### config.mk
export PLATFORM = ihp-sg13g2
export DESIGN_NAME = pc_next_unit_flat
export DESIGN_NICKNAME = d
export VERILOG_FILES = /design/src/rtl/pc_next_unit_pkg.sv /design/src/rtl/pc_next_unit_if.sv /design/src/rtl/pc_next_unit_branch_cmp.sv /design/src/rtl/pc_next_unit.sv /design/src/flat_wrapper.sv
export SDC_FILE = /design/constraint.sdc
export NUM_CORES = 1
export LEC_CHECK = 0
export ABC_CLOCK_PERIOD_IN_PS = 8800
export BUFFER_PORTS_ARGS = -buffer_cell sg13g2_buf_4
export CAP_MARGIN = 15
export CORE_ASPECT_RATIO = 1.75
export CORE_MARGIN = 20
export CORE_UTILIZATION = 64
export DETAILED_ROUTE_END_ITERATION = 16
export PLACE_DENSITY = 0.94
export SYNTH_ARGS = -nofsm -noshare
export SYNTH_HDL_FRONTEND = slang
export SYNTH_SLANG_ARGS = --single-unit
### constraint.sdc
create_clock -name clk -period 8.8 [get_ports clk]
set_input_delay 2.2 -clock clk [delete_from_list [all_inputs] [get_ports clk]]
set_output_delay 2.2 -clock clk [all_outputs]
set_load 0.1 [all_outputs]
### src/rtl/pc_next_unit_pkg.sv
// Shared core definitions: branch funct3 codes, PC-unit FSM states and
// default reset/trap vectors.
package pc_next_unit_pkg;

  localparam logic [2:0] BR_BEQ  = 3'b000;
  localparam logic [2:0] BR_BNE  = 3'b001;
  localparam logic [2:0] BR_BLT  = 3'b100;
  localparam logic [2:0] BR_BGE  = 3'b101;
  localparam logic [2:0] BR_BLTU = 3'b110;
  localparam logic [2:0] BR_BGEU = 3'b111;

  localparam logic [31:0] DEF_RESET_VEC = 32'h0000_0000;
  localparam logic [31:0] DEF_TRAP_VEC  = 32'h0000_0100;

  typedef enum logic {
    ST_RUN  = 1'b0,
    ST_PEND = 1'b1
  } pc_state_e;

endpackage

### src/rtl/pc_next_unit_if.sv
// Control/operand bus between decode/ALU and the PC unit.
interface pc_next_unit_if #(
  parameter int XLEN = 32
);
  logic            stall;
  logic            branch;
  logic [2:0]      br_type;
  logic            jal;
  logic            jalr;
  logic [XLEN-1:0] op_a;
  logic [XLEN-1:0] op_b;
  logic [XLEN-1:0] imm_ext;
  logic            ext_redir;
  logic [XLEN-1:0] ext_pc;
  logic [XLEN-1:0] pc;
  logic [XLEN-1:0] pc_plus4;
  logic            taken;
  logic            trap;
  logic [XLEN-1:0] epc;
  logic            pending;

  modport master (
    output stall, branch, br_type, jal, jalr, op_a, op_b, imm_ext,
           ext_redir, ext_pc,
    input  pc, pc_plus4, taken, trap, epc, pending
  );

  modport slave (
    input  stall, branch, br_type, jal, jalr, op_a, op_b, imm_ext,
           ext_redir, ext_pc,
    output pc, pc_plus4, taken, trap, epc, pending
  );
endinterface

### src/rtl/pc_next_unit_branch_cmp.sv
// Combinational RV32 branch condition evaluator; unused funct3 codes
// (010/011) resolve to not-taken.
module branch_cmp
  import pc_next_unit_pkg::*;
#(
  parameter int XLEN = 32
) (
  input  logic [XLEN-1:0] op_a,
  input  logic [XLEN-1:0] op_b,
  input  logic [2:0]      br_type,
  output logic            cond
);

  always_comb begin
    cond = 1'b0;
    case (br_type)
      BR_BEQ:  cond = (op_a == op_b);
      BR_BNE:  cond = (op_a != op_b);
      BR_BLT:  cond = ($signed(op_a) <  $signed(op_b));
      BR_BGE:  cond = ($signed(op_a) >= $signed(op_b));
      BR_BLTU: cond = (op_a <  op_b);
      BR_BGEU: cond = (op_a >= op_b);
      default: cond = 1'b0;
    endcase
  end

endmodule

### src/rtl/pc_next_unit.sv
// Architectural PC register with branch/jump resolution, misaligned-target
// trap and a stall-tolerant external redirect buffer.
module pc_next_unit
  import pc_next_unit_pkg::*;
#(
  parameter int              XLEN      = 32,
  parameter logic [XLEN-1:0] RESET_VEC = DEF_RESET_VEC,
  parameter logic [XLEN-1:0] TRAP_VEC  = DEF_TRAP_VEC,
  parameter int              IALIGN    = 4
) (
  input  logic           clk,
  input  logic           reset,
  pc_next_unit_if.slave  bus
);

  localparam int AB = $clog2(IALIGN);

  pc_state_e       state;
  logic [XLEN-1:0] pc_q;
  logic [XLEN-1:0] epc_q;
  logic [XLEN-1:0] redir_tgt;
  logic            trap_q;

  logic            cond;
  logic            taken;
  logic [XLEN-1:0] pc_plus4;
  logic [XLEN-1:0] br_tgt;
  logic [XLEN-1:0] jalr_sum;
  logic [XLEN-1:0] target;
  logic [XLEN-1:0] ext_al;
  logic            misalign;

  branch_cmp #(.XLEN(XLEN)) u_cmp (
    .op_a    (bus.op_a),
    .op_b    (bus.op_b),
    .br_type (bus.br_type),
    .cond    (cond)
  );

  assign pc_plus4 = pc_q + XLEN'(4);
  assign br_tgt   = pc_q + bus.imm_ext;
  assign jalr_sum = bus.op_a + bus.imm_ext;
  assign taken    = bus.jal | bus.jalr | (bus.branch & cond);

  // JAL and branch share pc+imm; only JALR differs, so it alone needs priority.
  assign target   = bus.jalr ? {jalr_sum[XLEN-1:1], 1'b0} : br_tgt;
  assign misalign = taken && (target[AB-1:0] != '0);
  assign ext_al   = {bus.ext_pc[XLEN-1:AB], {AB{1'b0}}};

  always_ff @(posedge clk) begin
    if (!reset) begin
      state     <= ST_RUN;
      pc_q      <= RESET_VEC;
      epc_q     <= '0;
      redir_tgt <= '0;
      trap_q    <= 1'b0;
    end else begin
      trap_q <= 1'b0;
      case (state)
        ST_RUN: begin
          if (bus.stall) begin
            if (bus.ext_redir) begin
              state     <= ST_PEND;
              redir_tgt <= ext_al;
            end
          end else if (bus.ext_redir) begin
            pc_q <= ext_al;
          end else if (misalign) begin
            pc_q   <= TRAP_VEC;
            epc_q  <= pc_q;
            trap_q <= 1'b1;
          end else if (taken) begin
            pc_q <= target;
          end else begin
            pc_q <= pc_plus4;
          end
        end
        ST_PEND: begin
          // The buffered redirect owns the first unstalled cycle.
          if (bus.stall) begin
            if (bus.ext_redir) redir_tgt <= ext_al;
          end else begin
            pc_q  <= redir_tgt;
            state <= ST_RUN;
          end
        end
        default: state <= ST_RUN;
      endcase
    end
  end

  assign bus.pc       = pc_q;
  assign bus.pc_plus4 = pc_plus4;
  assign bus.taken    = taken;
  assign bus.trap     = trap_q;
  assign bus.epc      = epc_q;
  assign bus.pending  = (state == ST_PEND);

endmodule

### src/flat_wrapper.sv
// flat-port wrapper written by rule: the top's interface ports become plain ports
module pc_next_unit_flat import pc_next_unit_pkg::*;
#(
  parameter int              XLEN      = 32,
  parameter logic [XLEN-1:0] RESET_VEC = DEF_RESET_VEC,
  parameter logic [XLEN-1:0] TRAP_VEC  = DEF_TRAP_VEC,
  parameter int              IALIGN    = 4
)
  (clk, reset, bus_stall, bus_branch, bus_br_type, bus_jal, bus_jalr, bus_op_a, bus_op_b, bus_imm_ext, bus_ext_redir, bus_ext_pc, bus_pc, bus_pc_plus4, bus_taken, bus_trap, bus_epc, bus_pending);
  pc_next_unit_if #(.XLEN(XLEN)) bus_i ();
  input  logic clk;
  input  logic reset;
  input wire logic [$bits(bus_i.stall)-1:0] bus_stall;
  input wire logic [$bits(bus_i.branch)-1:0] bus_branch;
  input wire logic [$bits(bus_i.br_type)-1:0] bus_br_type;
  input wire logic [$bits(bus_i.jal)-1:0] bus_jal;
  input wire logic [$bits(bus_i.jalr)-1:0] bus_jalr;
  input wire logic [$bits(bus_i.op_a)-1:0] bus_op_a;
  input wire logic [$bits(bus_i.op_b)-1:0] bus_op_b;
  input wire logic [$bits(bus_i.imm_ext)-1:0] bus_imm_ext;
  input wire logic [$bits(bus_i.ext_redir)-1:0] bus_ext_redir;
  input wire logic [$bits(bus_i.ext_pc)-1:0] bus_ext_pc;
  output wire logic [$bits(bus_i.pc)-1:0] bus_pc;
  output wire logic [$bits(bus_i.pc_plus4)-1:0] bus_pc_plus4;
  output wire logic [$bits(bus_i.taken)-1:0] bus_taken;
  output wire logic [$bits(bus_i.trap)-1:0] bus_trap;
  output wire logic [$bits(bus_i.epc)-1:0] bus_epc;
  output wire logic [$bits(bus_i.pending)-1:0] bus_pending;
  assign bus_i.stall = bus_stall;
  assign bus_i.branch = bus_branch;
  assign bus_i.br_type = bus_br_type;
  assign bus_i.jal = bus_jal;
  assign bus_i.jalr = bus_jalr;
  assign bus_i.op_a = bus_op_a;
  assign bus_i.op_b = bus_op_b;
  assign bus_i.imm_ext = bus_imm_ext;
  assign bus_i.ext_redir = bus_ext_redir;
  assign bus_i.ext_pc = bus_ext_pc;
  assign bus_pc = bus_i.pc;
  assign bus_pc_plus4 = bus_i.pc_plus4;
  assign bus_taken = bus_i.taken;
  assign bus_trap = bus_i.trap;
  assign bus_epc = bus_i.epc;
  assign bus_pending = bus_i.pending;
  pc_next_unit #(.XLEN(XLEN), .RESET_VEC(RESET_VEC), .TRAP_VEC(TRAP_VEC), .IALIGN(IALIGN)) u_core (.clk(clk), .reset(reset), .bus(bus_i));
endmodule
==> Word-level counts from Yosys, hierarchy flattened <==
Index checks and enable logic that the tools add are counted.
{ "classes": {"n_div": 0, "n_mux": 15, "shift": 0, "magnitude_cmp": 4, "multipliers": 0, "eq_ne": 9, "n_reduce_logical": 7, "addsub": 3, "bitwise_logic": 7} }
{ "ops": {"columns": ["op", "n"], "rows": [
  ["32-bit two-way mux", 8],
  ["32-bit adder", 2],
  ["32-bit >= comparator", 2],
  ["32-bit < comparator", 2],
  ["32-bit one-hot mux with 2 select lines", 1],
  ["32-bit by 3-bit adder with 32-bit output, second input constant", 1],
  ["32-bit equality test", 1],
  ["32-bit inequality test", 1],
  ["3-bit equality test, second input constant", 4],
  ["1-bit one-hot mux with 6 select lines", 1],
  ["1-bit two-way mux", 4],
  ["2-bit inequality test, second input constant", 2],
  ["1-bit NOT", 4],
  ["2-bit AND reduction", 2],
  ["4-bit AND reduction", 1],
  ["4-bit OR reduction", 1],
  ["3-bit by 1-bit equality test with 1-bit output, second input constant", 1],
  ["3-bit logical NOT", 1],
  ["1-bit OR", 2],
  ["1-bit one-hot mux with 2 select lines", 1],
  ["2-bit nonzero test", 1],
  ["1-bit bitwise AND", 1],
  ["1-bit logical AND", 1]
]} }
{ "totals": {"ff_bits": 98, "mem_count": 0, "elab_cells": 50, "mem_bits_rw": 0, "mem_bits_ro": 0, "latchBits": 0, "output_inout_bits": 99, "input_bits": 138} }

==> Logic depth before layout (Yosys ltp) <==
Gate-level depths: netlist (run 1).
{ "logic_depth": {"word_depth": 9, "mapped_depth": 20, "mapped_depth_nobuf": 13} }

==> Hierarchy <==
A second synthesis (run 1) with hierarchy kept.
{ "hier_totals": {"hier_cells": 1483, "area_unflattened_um2": 18373.4} }
{ "by_module_without_submodules": {"columns": ["mod", "n_inst", "area_each_um2", "cells_per_inst", "seq_area_each_um2"], "rows": [
  ["pc_next_unit", 1, 16288.7, 1270, 4507.0],
  ["branch_cmp", 1, 2084.7, 213, 0.0]
]} }

==> Worst setup path before layout (run 1) <==
Ideal clock, no wire load.
{ "synth_path": {"path_kind": "input to output", "startpoint": "input port bus_op_a[26]", "endpoint": "output port bus_taken", "setup_slack_ns": 2.766, "arrival_ns": 3.834, "cell_stages": 15, "cell_sequence": "buf_4 nand2b_1 and4_1 buf_1 and4_1 buf_2 nand4_1 nor4_2 xnor2_1 o21ai_1 a21o_1 buf_4 nor2_2 inv_4 buf_8"} }
{ "synth_between": {"elab_chain_len": 4} }
{ "synth_rtl": {"columns": ["item", "line_no", "rtl"], "rows": [
  ["start: declaration", "flat_wrapper.sv:18", "input wire logic [$bits(bus_i.op_a)-1:0] bus_op_a;"],
  ["32-bit >= comparator (tied with other cells)", "pc_next_unit_branch_cmp.sv:22", "BR_BGEU: cond = (op_a >= op_b);"],
  ["1-bit one-hot mux with 6 select lines (*)", "pc_next_unit_branch_cmp.sv:16", "case (br_type)"],
  ["1-bit bitwise AND (*)", "pc_next_unit.sv:43", "assign taken = bus.jal | bus.jalr | (bus.branch & cond);"],
  ["1-bit OR (*)", "pc_next_unit.sv:43", null],
  ["end: declaration", "flat_wrapper.sv:25", "output wire logic [$bits(bus_i.taken)-1:0] bus_taken;"]
]} }
Mark *: on every way between the ends. The rest lies on a longest branch, timed or not.

==> Worst setup path after layout (run 1) <==
{ "layout_path": {"startpoint": "input port bus_op_b[30]", "endpoint": "output port bus_taken"} }
{ "layout_between": {"elab_chain_len": 4} }
{ "layout_rtl": {"columns": ["item", "line_no", "rtl"], "rows": [
  ["start: declaration", "flat_wrapper.sv:19", "input wire logic [$bits(bus_i.op_b)-1:0] bus_op_b;"],
  ["32-bit >= comparator (tied with other cells)", "pc_next_unit_branch_cmp.sv:22", null],
  ["1-bit one-hot mux with 6 select lines (*)", "pc_next_unit_branch_cmp.sv:16", null],
  ["1-bit bitwise AND (*)", "pc_next_unit.sv:43", null],
  ["1-bit OR (*)", "pc_next_unit.sv:43", null]
]} }
Marks and branches as above.

==> results of run 1 <==
## worst paths after layout
kind                            depth (start not counted)                              from  slack, ns                          endpoint
worst max-delay path                                   12                      bus_op_b[30]       2.30                         bus_taken
worst min-delay path                                    2  u_core.redir_tgt[9]$_SDFFE_PN0P_       0.30  u_core.redir_tgt[9]$_SDFFE_PN0P_
worst max register to register                         12     u_core.bus.pc[4]$_SDFFE_PN0P_       5.95    u_core.bus.pc[29]$_SDFFE_PN0P_
worst min register to register                          2  u_core.redir_tgt[9]$_SDFFE_PN0P_       0.30  u_core.redir_tgt[9]$_SDFFE_PN0P_
## metrics by stage
| step | hold slack (ns) | utilization [%] | setup WS, ns | std cells |
|---|---|---|---|---|
| 6_report | 0.3003 | 76.33 | 2.302 | 1977 |
| 5_1_grt | 0.3175 | 76.33 | 2.117 | 1977 |
| 4_1_cts | 0.3000 | 76.33 | 2.269 | 1977 |
| 3_5_place_dp | 0.2923 | 73.85 | 2.283 | 1948 |
| 3_3_place_gp | 0.2841 | 73.85 | 2.315 | 1948 |
| 2_1_floorplan | 0.2757 | - | 2.766 | 1815 |
## cells by family after synthesis
group / synth area share (%)
simple gates: 32.26
compound gates: 21.11
buf+inv: 12.71
xor+xnor: 8.709
flops: 21.81
mux: 3.336
other cells: 0.07023
## sequential cells by signal (all words and copies together) (netlist names)
name / count
u_core.bus.epc: 30
u_core.bus.trap: 1
u_core.bus.pc: 30
u_core.redir_tgt: 30
u_core.bus.pending: 1
## Yosys cell counts, types with 3 or more instances
cell type,n,share of area (%)
buf_4,21,1.5
nand3_1,98,4.3
a22oi_1,30,1.6
buf_8,15,1.7
buf_2,42,1.8
xor2_1,38,2.7
nand2_1,152,5.3
nor4_1,23,1.2
inv_1,73,1.9
or3_1,15,0.92
dfrbpq_1,92,22
and2_1,48,2.1
nand4_1,30,1.6
nand3b_1,6,0.37
nor2_1,119,4.2
nor4_2,3,0.32
nor2b_1,27,1.2
mux2_1,38,3.3
a21oi_1,153,6.7
or2_1,42,1.8
nor3_1,50,2.2
or4_1,6,0.42
a21o_1,50,3.1
and4_1,20,1.4
xnor2_1,86,6.0
o21ai_1,134,5.9
nand2b_1,69,3.0
buf_1,146,5.1
and3_1,25,1.5
a221oi_1,54,3.8
## cells in the final DEF (no fill, tap or decap), types with 50 or more instances in the layout
master and count:
buf_4 228, a21oi_1 153, nand2_1 152, o21ai_1 134
buf_1 132, nor2_1 119, nand3_1 98, dfrbpq_1 92
tiehi 92, xnor2_1 86, inv_1 77, nand2b_1 69
a221oi_1 54, a21o_1 50, nor3_1 50
## metal layers
| layer | routed length (um) | GRT usage, % | share of wire, % | vias to the layer above |
|---|---|---|---|---|
| Metal1 | - | - | - | 6374 |
| Metal2 | 26080 | 38.90 | 48 | 5938 |
| Metal4 | 6547 | 2.412 | 12 | 11 |
| Metal5 | 64 | 0 | 0.12 | - |
| Metal3 | 22180 | 20.14 | 40 | 840 |
## power breakdown
group	switching (uW)	internal [uW]	total, uW
Sequential	15.7	590	606
Combinational	297	166	463
Clock	140	275	414
## area by class of cell
class                   instances  area [sq um]  share of cell area, %
multi-input cells            1322         13520                  55.83
flip-flops and latches         92          4507                  18.61
tie cells                      98         711.2                  2.937
inverters                      76         422.8                  1.746
clock inverters                 4         21.77                0.08992
clock buffers                  25         763.9                  3.155
repair buffers                360          4267                  17.62
## critical path, stage by stage
cell,delay [ns]
buf_4,0.06
nor2b_1,0.09
nor3_1,0.23
and4_1,0.31
nand4_1,0.24
nor4_2,0.21
xnor2_1,0.13
o21ai_1,0.15
a21o_1,0.22
nor2_2,0.17
inv_4,0.12
buf_4,0.17
==> reports/summary.txt, run 1 <==
status -> finished, final reports clean
Total Wirelength -> 54870 um
global-route usage over all layers -> 14.74%
Final Max Slew Viols -> 0
num rows -> 62
TritonCTS clock tree -> built
Max Cap Viol -> 0
period utilisation layout -> 73.85%
vias -> 13163
Hold Buf Count CTS -> 0
Clock Latency Late Sink -> 0.29 ns
Avg Inst Size Synth -> 12.02 sq um
Post-Syn Instances -> 1719
register bit total from synthesis -> 92
Starting Density -> 65.15%
Area Overhead vs Synth -> 17.15%
number of global-route vias before repair -> 12168
Worst setup EP type -> output port
Clock Tree Root -> buf_8
PortBufs -> 228
global route total overflow -> 0
Post-CTS Resized -> 0
core area -> 31720 sq um
Avg WL per Cell -> 27.75 um
clock tree buffer depth -> 3
DRT iter0 DRCs -> 1222
Netlist cell types -> 41
Power Dens Cells -> 61.28 nW/um^2
Final Hold Viols -> 0
max-fanout violation count -> 0
dpl cell area -> 23430 sq um
Seq/Total Area, Yosys -> 21.81%
Pleak -> 0.6327 uW
vias per inst -> 6.658
highest ir drop seen on vdd -> 1274 uV
Initial DRT Pass Iterations -> 4
setup violators final -> 0
Worst Max-Slew Pin Slew -> 0.4557 ns
clock tree sinks -> 92
Tapcells -> 0
first-pass GRT wire length -> 83370 um
crit path kind -> in -> out
Num CTS Buffers -> 25
Synth Warn # -> 1
fin crit period -> 6.499 ns
prevailing post-synth register cell -> dfrbpq_1
Critical Path Source Type -> input port
DRT antenna net count -> 0
Setup Fix Bufs, Post-CTS -> 0
Filler cells -> 1458
Final Cell Area -> 24210 sq um
Slew headroom -> 81.83%
Mapped Area -> 20670 sq um
Die ar. -> 48840 sq um
CP Max Fanout -> 8
min-delay worst type -> reg -> reg
ratio of cells with drive above 1 in the final layout -> 13.40%
Worst EP required -> 6.60 ns
setup total negative slack -> 0 ns
fmax -> 0.1539 GHz
die width -> 175.8 um
routability congestion estimate from global placement -> 0.5512
Arrival @ worst endpoint -> 4.30 ns
Clock Skew -> 0.004635 ns
Tot Pwr -> 1484 uW
Reg clk slew, reported paths -> 0.03 ns
chip height -> 277.7 um
NumNets Final -> 2113
largest net degree at the start of global routing -> 9
RSZ-0062 raised after global routing -> false
DRC -> 0
IO Count -> 237
H-tree levels -> 4
DP HPWL -> 44270 um
Antenna Cells -> 0
initial antenna violation count -> 0
(Power assumes the default switching activity.)
==> inputs of run 2 (changes only) <==
Settings changed: ABC_AREA set to 1, ABC_CLOCK_PERIOD_IN_PS 8800 to 5260, CORE_UTILIZATION 64 to 51, PLACE_DENSITY 0.94 to 0.84.
Clock period 8.8 ns to 5.26 ns, I/O delays scaled along.
==> run 2 against run 1 <==
The run now ends with max-fanout violations unresolved; wire length decreased by 20%; cell area fell by 14%; critical path type is now reg -> out; count of clock-buffer cells in the layout shrank 8; first-iteration DRC count decreased by 39%; critical path depth up 18.
==> reports/summary.txt, run 2 <==
number of global-route vias before repair -> 9613 (-21%)
DRT iter0 DRCs -> 746 (-39%)
most common cell in the synthesized netlist -> nand2_1
Power Dens Cells -> 114.5 nW/um^2 (+87%)
PortBufs -> 228 (unchanged)
worst r2r src -> u_core.bus.pc[2]$_SDFFE_PN0P_
Area Overhead vs Synth -> 28.29%
Avg WL per Cell -> 24.03 um (-13%)
reg2reg setup slack -> 1.66 ns (-4.29 ns)
Worst EP required -> 3.94 ns (-2.66 ns)
Initial DRT Pass Iterations -> 5 (+1)
Sw Share -> 29.32% (-1.2 points)
Commonest cells post-synth -> nand2_1 (298), inv_1 (267), a21oi_1 (191), o21ai_1 (167), dfrbpq_1 (92)
num rows -> 61 (-1.6%)
sw power -> 698.5 uW (+54%)
Total Wirelength -> 44160 um (-20%)
Final Max Slew Viols -> 0 (unchanged)
DRC -> 0 (unchanged)
post-synthesis compound-gate area fraction -> 21.77% (+0.66 points)
prevailing post-synth register cell -> dfrbpq_1
Gate power share -> 28.3% (-2.9 points)
die width -> 174.8 um (-0.59%)
Simple-Gate Fraction of Synth Area -> 32.79% (+0.53 points)
Post-Syn Instances -> 1491 (-13%)
hold depth -> 2 (unchanged)
Synth area leaders -> dfrbpq_1 (28%), nand2_1 (13%), a21oi_1 (11%)
Max Cap Viol -> 0 (unchanged)
highest ir drop seen on vdd -> 5376 uV (+320%)
Num CTS Buffers -> 17 (-32%)
Seq/Total Area, Yosys -> 27.79% (+6.0 points)
largest family of logic cells by synthesized area -> simple AND/OR/NAND/NOR gates
Post-CTS Resized -> 0 (unchanged)
Netlist cell types -> 35 (-15%)
clock tree buffer depth -> 2 (-1)
Clock Latency Late Sink -> 0.29 ns (about the same)
commonest non-fill, non-tap cells in the layout -> nand2_1 (298), inv_1 (271), buf_4 (230)
slowest cell on the critical path -> dfrbpq_1
Reg clk slew, reported paths -> 0.03 ns (about the same)
routability congestion estimate from global placement -> 0.5587 (+1.4%)
fmax -> 0.2048 GHz
CP Max Fanout -> 7 (-1)
Final Hold Viols -> 0 (unchanged)
min-delay worst type -> reg -> reg
Setup Fix Bufs, Post-CTS -> 0 (unchanged)
max-fanout violation count -> 1 (+1)
Antenna Cells -> 0 (unchanged)
vias -> 10534 (-20%)
DP HPWL -> 38360 um (-13%)
clock share of power -> 28.2% (+0.3 points)
RR Endpoint -> u_core.bus.pc[30]$_SDFFE_PN0P_
mux contribution to synthesized area -> 0.4475% (-2.9 points)
DRT antenna net count -> 0 (unchanged)
initial antenna violation count -> 0 (unchanged)
clock tree sinks -> 92 (unchanged)
Critical Path Source Type -> register
Worst Max-Slew Pin Slew -> 0.4474 ns (-0.008360 ns)
Bufs and invs on worst path -> 9 (+6)
core area -> 30990 sq um (-2.3%)
fin crit period -> 4.883 ns
FF-to-FF path depth -> 40 (+28)
Starting Density -> 52.34% (-13 points)
Synth Warn # -> 1 (unchanged)
Die ar. -> 48230 sq um (-1.2%)
ratio of cells with drive above 1 in the final layout -> 18.17% (+4.8 points)
TritonCTS clock tree -> built
Tapcells -> 0 (unchanged)
Hold Path End -> u_core.bus.epc[20]$_SDFFE_PN0P_
Tot Pwr -> 2382 uW (+61%)
Clock Skew -> 0.006544 ns (+0.001909 ns)
setup total negative slack -> 0 ns (unchanged)
cell family with most CP delay -> simple AND/OR/NAND/NOR gates
Hold Buf Count CTS -> 0 (unchanged)
Arrival @ worst endpoint -> 3.57 ns (-0.73 ns)
Worst setup EP type -> output port
Clock Tree Root -> buf_8
post-synth top area cell -> dfrbpq_1
top-area cell type share of the netlist area -> 27.79% (+6.0 points)
status -> complete, but fails checks
Hold Crit Start -> u_core.bus.epc[20]$_SDFFE_PN0P_
first-pass GRT wire length -> 66210 um (-21%)
commonest non-fill, non-tap cell in the layout -> nand2_1
vias per inst -> 5.731 (-14%)
Int Power -> 1683 uW (+63%)
global route total overflow -> 0 (unchanged)
global-route usage over all layers -> 12.11% (-2.6 points)
Avg Inst Size Synth -> 10.88 sq um (-9.5%)
RSZ-0062 raised after global routing -> false
setup violators final -> 0 (unchanged)
H-tree levels -> 4 (unchanged)
largest net degree at the start of global routing -> 17 (+8)
Mapped Area -> 16220 sq um (-22%)
Slew headroom -> 82.16% (+0.33 points)
xor/xnor cell area share of the yosys netlist -> 3.311% (-5.4 points)
register bit total from synthesis -> 92 (unchanged)
sequential share of power -> 43.5% (+2.7 points)
crit path kind -> reg -> out
period utilisation layout -> 92.83%
slowest cell delay on critical path -> 0.31 ns (about the same)
Pleak -> 0.7520 uW (+19%)
chip height -> 275.9 um (-0.65%)
IO Count -> 237 (unchanged)
NumNets Final -> 1974 (-6.6%)
failing checks -> max-fanout violations
==> run 2: cell types whose count changed after synthesis, sizes merged, moves of 34 or more <==
| cell | delta |
|---|---|
| a21oi | +39 |
| a221oi | -42 |
| xnor2 | -57 |
| inv | +203 |
| and2 | -44 |
| mux2 | -34 |
| or2 | -39 |
| a21o | -48 |
| nand2b | -39 |
| buf | -163 |
| nand2 | +198 |
==> run 2: worst reg2reg max path, delay by kind of cell (launching register included) <==
kind / cells / stage delay, ns
AND/OR/NAND/NOR: 36 / 2.76
AO/OA/AOI/OAI: 2 / 0.28
flip-flops: 1 / 0.20
buffers and inverters: 2 / 0.29
==> run 2: area by class of cell <==
type                       instances  area, sq um
clock buffer                      17        749.3
clock inverter                     4        21.77
fill                            1747        10180
inverter                         279         1540
multi-input combinational       1052         9458
sequential                        92         4507
tie                               98        711.2
timing repair buffer             296         3819
==> run 2: power by group through the flow <==
stage | Combinational, uW | Clock (uW) | Sequential (uW)
final | 674 | 672 | 1040
after global routing | 731 | 702 | 1040
after CTS | 672 | 679 | 1040
after detailed placement | 670 | 0 | 1050
after global placement | 658 | 0 | 1040
after floorplan | 368 | 0 | 1130
==> run 2: cell families after synthesis <==
group                  count (synthesis)
AND/OR/NAND/NOR                      632
AO/OA/AOI/OAI                        379
buffers and inverters                345
flip-flops                            92
XOR/XNOR                              37
multiplexers                           4
other                                  2
==> run 2: worst max path at each step <==
stage | slack [ns] | cells after the start | to | from
after floorplan | 0.49 | 31 | bus_pc_plus4[31] | u_core.bus.pc[2]$_SDFFE_PN0P_
after global placement | 0.81 | 18 | bus_taken | bus_op_a[26]
after detailed placement | 0.72 | 30 | bus_pc_plus4[30] | u_core.bus.pc[3]$_SDFFE_PN0P_
after CTS | 0.37 | 30 | bus_pc_plus4[30] | u_core.bus.pc[3]$_SDFFE_PN0P_
after global routing | 0.02 | 30 | bus_pc_plus4[30] | u_core.bus.pc[4]$_SDFFE_PN0P_
final | 0.38 | 30 | bus_pc_plus4[30] | u_core.bus.pc[3]$_SDFFE_PN0P_
==> run 2: routing by layer <==
metal   part of all wire [%]  GRT usage [%]  vias up  wire length (um)
Metal1                     -              -     5415                 -
Metal3                    37          15.63      516             16450
Metal2                    53          34.37     4599             23500
Metal5                 0.025              0        -                11
Metal4                   9.5         0.7725        4              4207
==> run 2: metrics by stage <==
step	instances	instance area [sq um]	worst slack, ns	utilization (%)	hold WS, ns
after CTS	1838	20810	0.3702	67.14	0.2867
after global placement	1817	20040	0.8058	64.65	0.2762
after floorplan	1587	16920	0.4886	-	0.2660
after detailed placement	1817	20040	0.7193	64.65	0.2780
final	1838	20810	0.3769	67.14	0.2864
after global routing	1838	20810	0.02398	67.14	0.2986
==> inputs of run 3 (changes only) <==
Settings changed: ABC_CLOCK_PERIOD_IN_PS 5260 to 5400, CORE_UTILIZATION 51 to 40, CTS_CLUSTER_DIAMETER set to 80, PLACE_DENSITY 0.84 to 0.67.
Clock period 5.26 ns to 5.4 ns, I/O delays scaled along.
==> run 3 against run 2 <==
The flow still finishes with violations (max-fanout violations); total power is 2.3% lower; cell count about the same; via count decreased by 2.1%; largest power group unchanged; critical path type unchanged.
==> reports/summary.txt, run 3 (synthesis results as in run 2) <==
core area -> 39560 sq um (+28%)
largest net degree at the start of global routing -> 17 (unchanged)
Total Wirelength -> 46530 um (+5.4%)
initial antenna violation count -> 0 (unchanged)
clock share of power -> 28.3% (about the same)
pre-CTS setup slack -> 0.7416 ns (+0.02233 ns)
Arrival @ worst endpoint -> 3.55 ns (-0.02 ns)
DRT antenna net count -> 0 (unchanged)
slowest cell delay on critical path -> 0.32 ns (about the same)
Area Overhead vs Synth -> 28.24% (about the same)
setup violators final -> 0 (unchanged)
crit path kind -> reg -> out
Worst Setup Slack, final -> 0.4993 ns (+0.1224 ns)
RR Endpoint -> u_core.bus.pc[28]$_SDFFE_PN0P_
Clock Tree Root -> buf_8
commonest non-fill, non-tap cells in the layout -> nand2_1 (298), inv_1 (271), buf_4 (228)
reg2reg setup slack -> 1.85 ns (+0.19 ns)
CP Max Fanout -> 7 (unchanged)
Hold WS -> 0.2878 ns (+0.001428 ns)
Slew headroom -> 87.61% (+5.5 points)
IO Count -> 237 (unchanged)
Worst setup EP type -> output port
Hold Buf Count CTS -> 0 (unchanged)
Worst EP required -> 4.05 ns (+0.11 ns)
Worst Max-Slew Pin Slew -> 0.3106 ns (-0.1368 ns)
die width -> 192.2 um (+10%)
TritonCTS clock tree -> built
NumNets Final -> 1975 (+0.051%)
DRT iter0 DRCs -> 701 (-6.0%)
Final Max Slew Viols -> 0 (unchanged)
H-tree levels -> 4 (unchanged)
RSZ-0062 raised after global routing -> false
post-layout util -> 52.57% (-15 points)
Hold Crit Start -> u_core.redir_tgt[27]$_SDFFE_PN0P_
global route total overflow -> 0 (unchanged)
Post-CTS Resized -> 0 (unchanged)
Pleak -> 1.260 uW (+68%)
Final Hold Viols -> 0 (unchanged)
Int Power -> 1639 uW (-2.6%)
Power Dens Cells -> 111.9 nW/um^2 (-2.2%)
Reg clk slew, reported paths -> 0.03 ns (about the same)
vias per inst -> 5.607 (-2.2%)
PortBufs -> 228 (unchanged)
chip height -> 306.4 um (+11%)
Clock Skew -> 0.007338 ns (+0.0007935 ns)
highest ir drop seen on vdd -> 4343 uV (-19%)
Hold Path End -> u_core.redir_tgt[27]$_SDFFE_PN0P_
ratio of cells with drive above 1 in the final layout -> 18.00% (-0.17 points)
dpl cell area -> 20030 sq um (about the same)
clock tree sinks -> 92 (unchanged)
max-fanout violation count -> 1 (unchanged)
Antenna Cells -> 0 (unchanged)
num rows -> 69 (+13%)
Gate power share -> 28.3% (about the same)
Filler cells -> 2554 (+46%)
Sw Share -> 29.52% (+0.20 points)
worst r2r src -> u_core.bus.pc[2]$_SDFFE_PN0P_
fin crit period -> 4.901 ns
DRC -> 0 (unchanged)
setup total negative slack -> 0 ns (unchanged)
global-route usage over all layers -> 10.52% (-1.6 points)
Die ar. -> 58890 sq um (+22%)
Tapcells -> 0 (unchanged)
number of global-route vias before repair -> 9651 (+0.40%)
period utilisation layout -> 90.75%
first-pass GRT wire length -> 69000 um (+4.2%)
Clock Latency Late Sink -> 0.30 ns (about the same)
sequential share of power -> 43.4% (about the same)
hold depth -> 2 (unchanged)
status -> complete, but fails checks
clock tree buffer depth -> 2 (unchanged)
commonest non-fill, non-tap cell in the layout -> nand2_1
fmax -> 0.2041 GHz
Max Cap Viol -> 0 (unchanged)
failing checks -> max-fanout violations
Avg WL per Cell -> 25.30 um (+5.3%)
DP HPWL -> 40820 um (+6.4%)
min-delay worst type -> reg -> reg
Critical Path Source Type -> register
Setup Fix Bufs, Post-CTS -> 0 (unchanged)
routability congestion estimate from global placement -> 0.5513 (-1.3%)
sw power -> 687.1 uW (-1.6%)
vias -> 10311 (-2.1%)
Starting Density -> 41.00% (-11 points)
Final Cell Area -> 20800 sq um (about the same)
Initial DRT Pass Iterations -> 4 (-1)
slowest cell on the critical path -> dfrbpq_1
FF-to-FF path depth -> 37 (-7.5%)
Num CTS Buffers -> 17 (unchanged)
[run 3: changes by cell type in the layout (fill, tap and decap cells not counted)]
cell   before  now
buf_1      65   69
buf_4     230  228
buf_2       1    0
[run 3: stage by stage]
step	power (uW)	instances
2_1_floorplan	1463	1587
3_3_place_gp	1670	1818
3_5_place_dp	1678	1818
4_1_cts	2340	1839
5_1_grt	2424	1839
6_report	2328	1839
[run 3: layout make-up]
| class | instances | area, sq um | area share [%] |
|---|---|---|---|
| Sequential cell | 92 | 4507 | 21.67 |
| Clock buffer | 17 | 749.3 | 3.603 |
| Clock inverter | 4 | 21.77 | 0.1047 |
| Tie cell | 98 | 711.2 | 3.420 |
| Timing Repair Buffer | 297 | 3810 | 18.32 |
| Inverter | 279 | 1540 | 7.406 |
| Multi-Input combinational cell | 1052 | 9458 | 45.48 |
[run 3: metal layers]
layer   global-route usage, %  wire (um)
Metal5                      0          5
Metal3                  13.55      16970
Metal4                 0.4725       2862
Metal2                  29.85      26700
[run 3: how the worst max path moves through the flow]
stage | endpoint | startpoint | slack (ns)
after floorplan | bus_pc_plus4[31] | u_core.bus.pc[2]$_SDFFE_PN0P_ | 0.59
after CTS | bus_pc_plus4[31] | u_core.bus.pc[3]$_SDFFE_PN0P_ | 0.48
after global routing | bus_pc_plus4[31] | u_core.bus.pc[3]$_SDFFE_PN0P_ | 0.08
after detailed placement | bus_taken | bus_op_a[30] | 0.74
after global placement | bus_taken | bus_op_a[26] | 0.76
final | bus_pc_plus4[31] | u_core.bus.pc[3]$_SDFFE_PN0P_ | 0.50
[run 3: worst max-delay path: cells and delay by family, from the launching register on]
family	cells	cell delay [ns]
xor+xnor	1	0.11
buf+inv	9	0.64
flops	1	0.32
simple gates	21	2.16
[run 3: power groups by stage]
stage	Combinational, uW	Sequential (uW)	Clock [uW]
6_report	658	1010	658
5_1_grt	716	1020	692
4_1_cts	660	1010	667
3_5_place_dp	658	1020	0
3_3_place_gp	650	1020	0
2_1_floorplan	358	1100	0
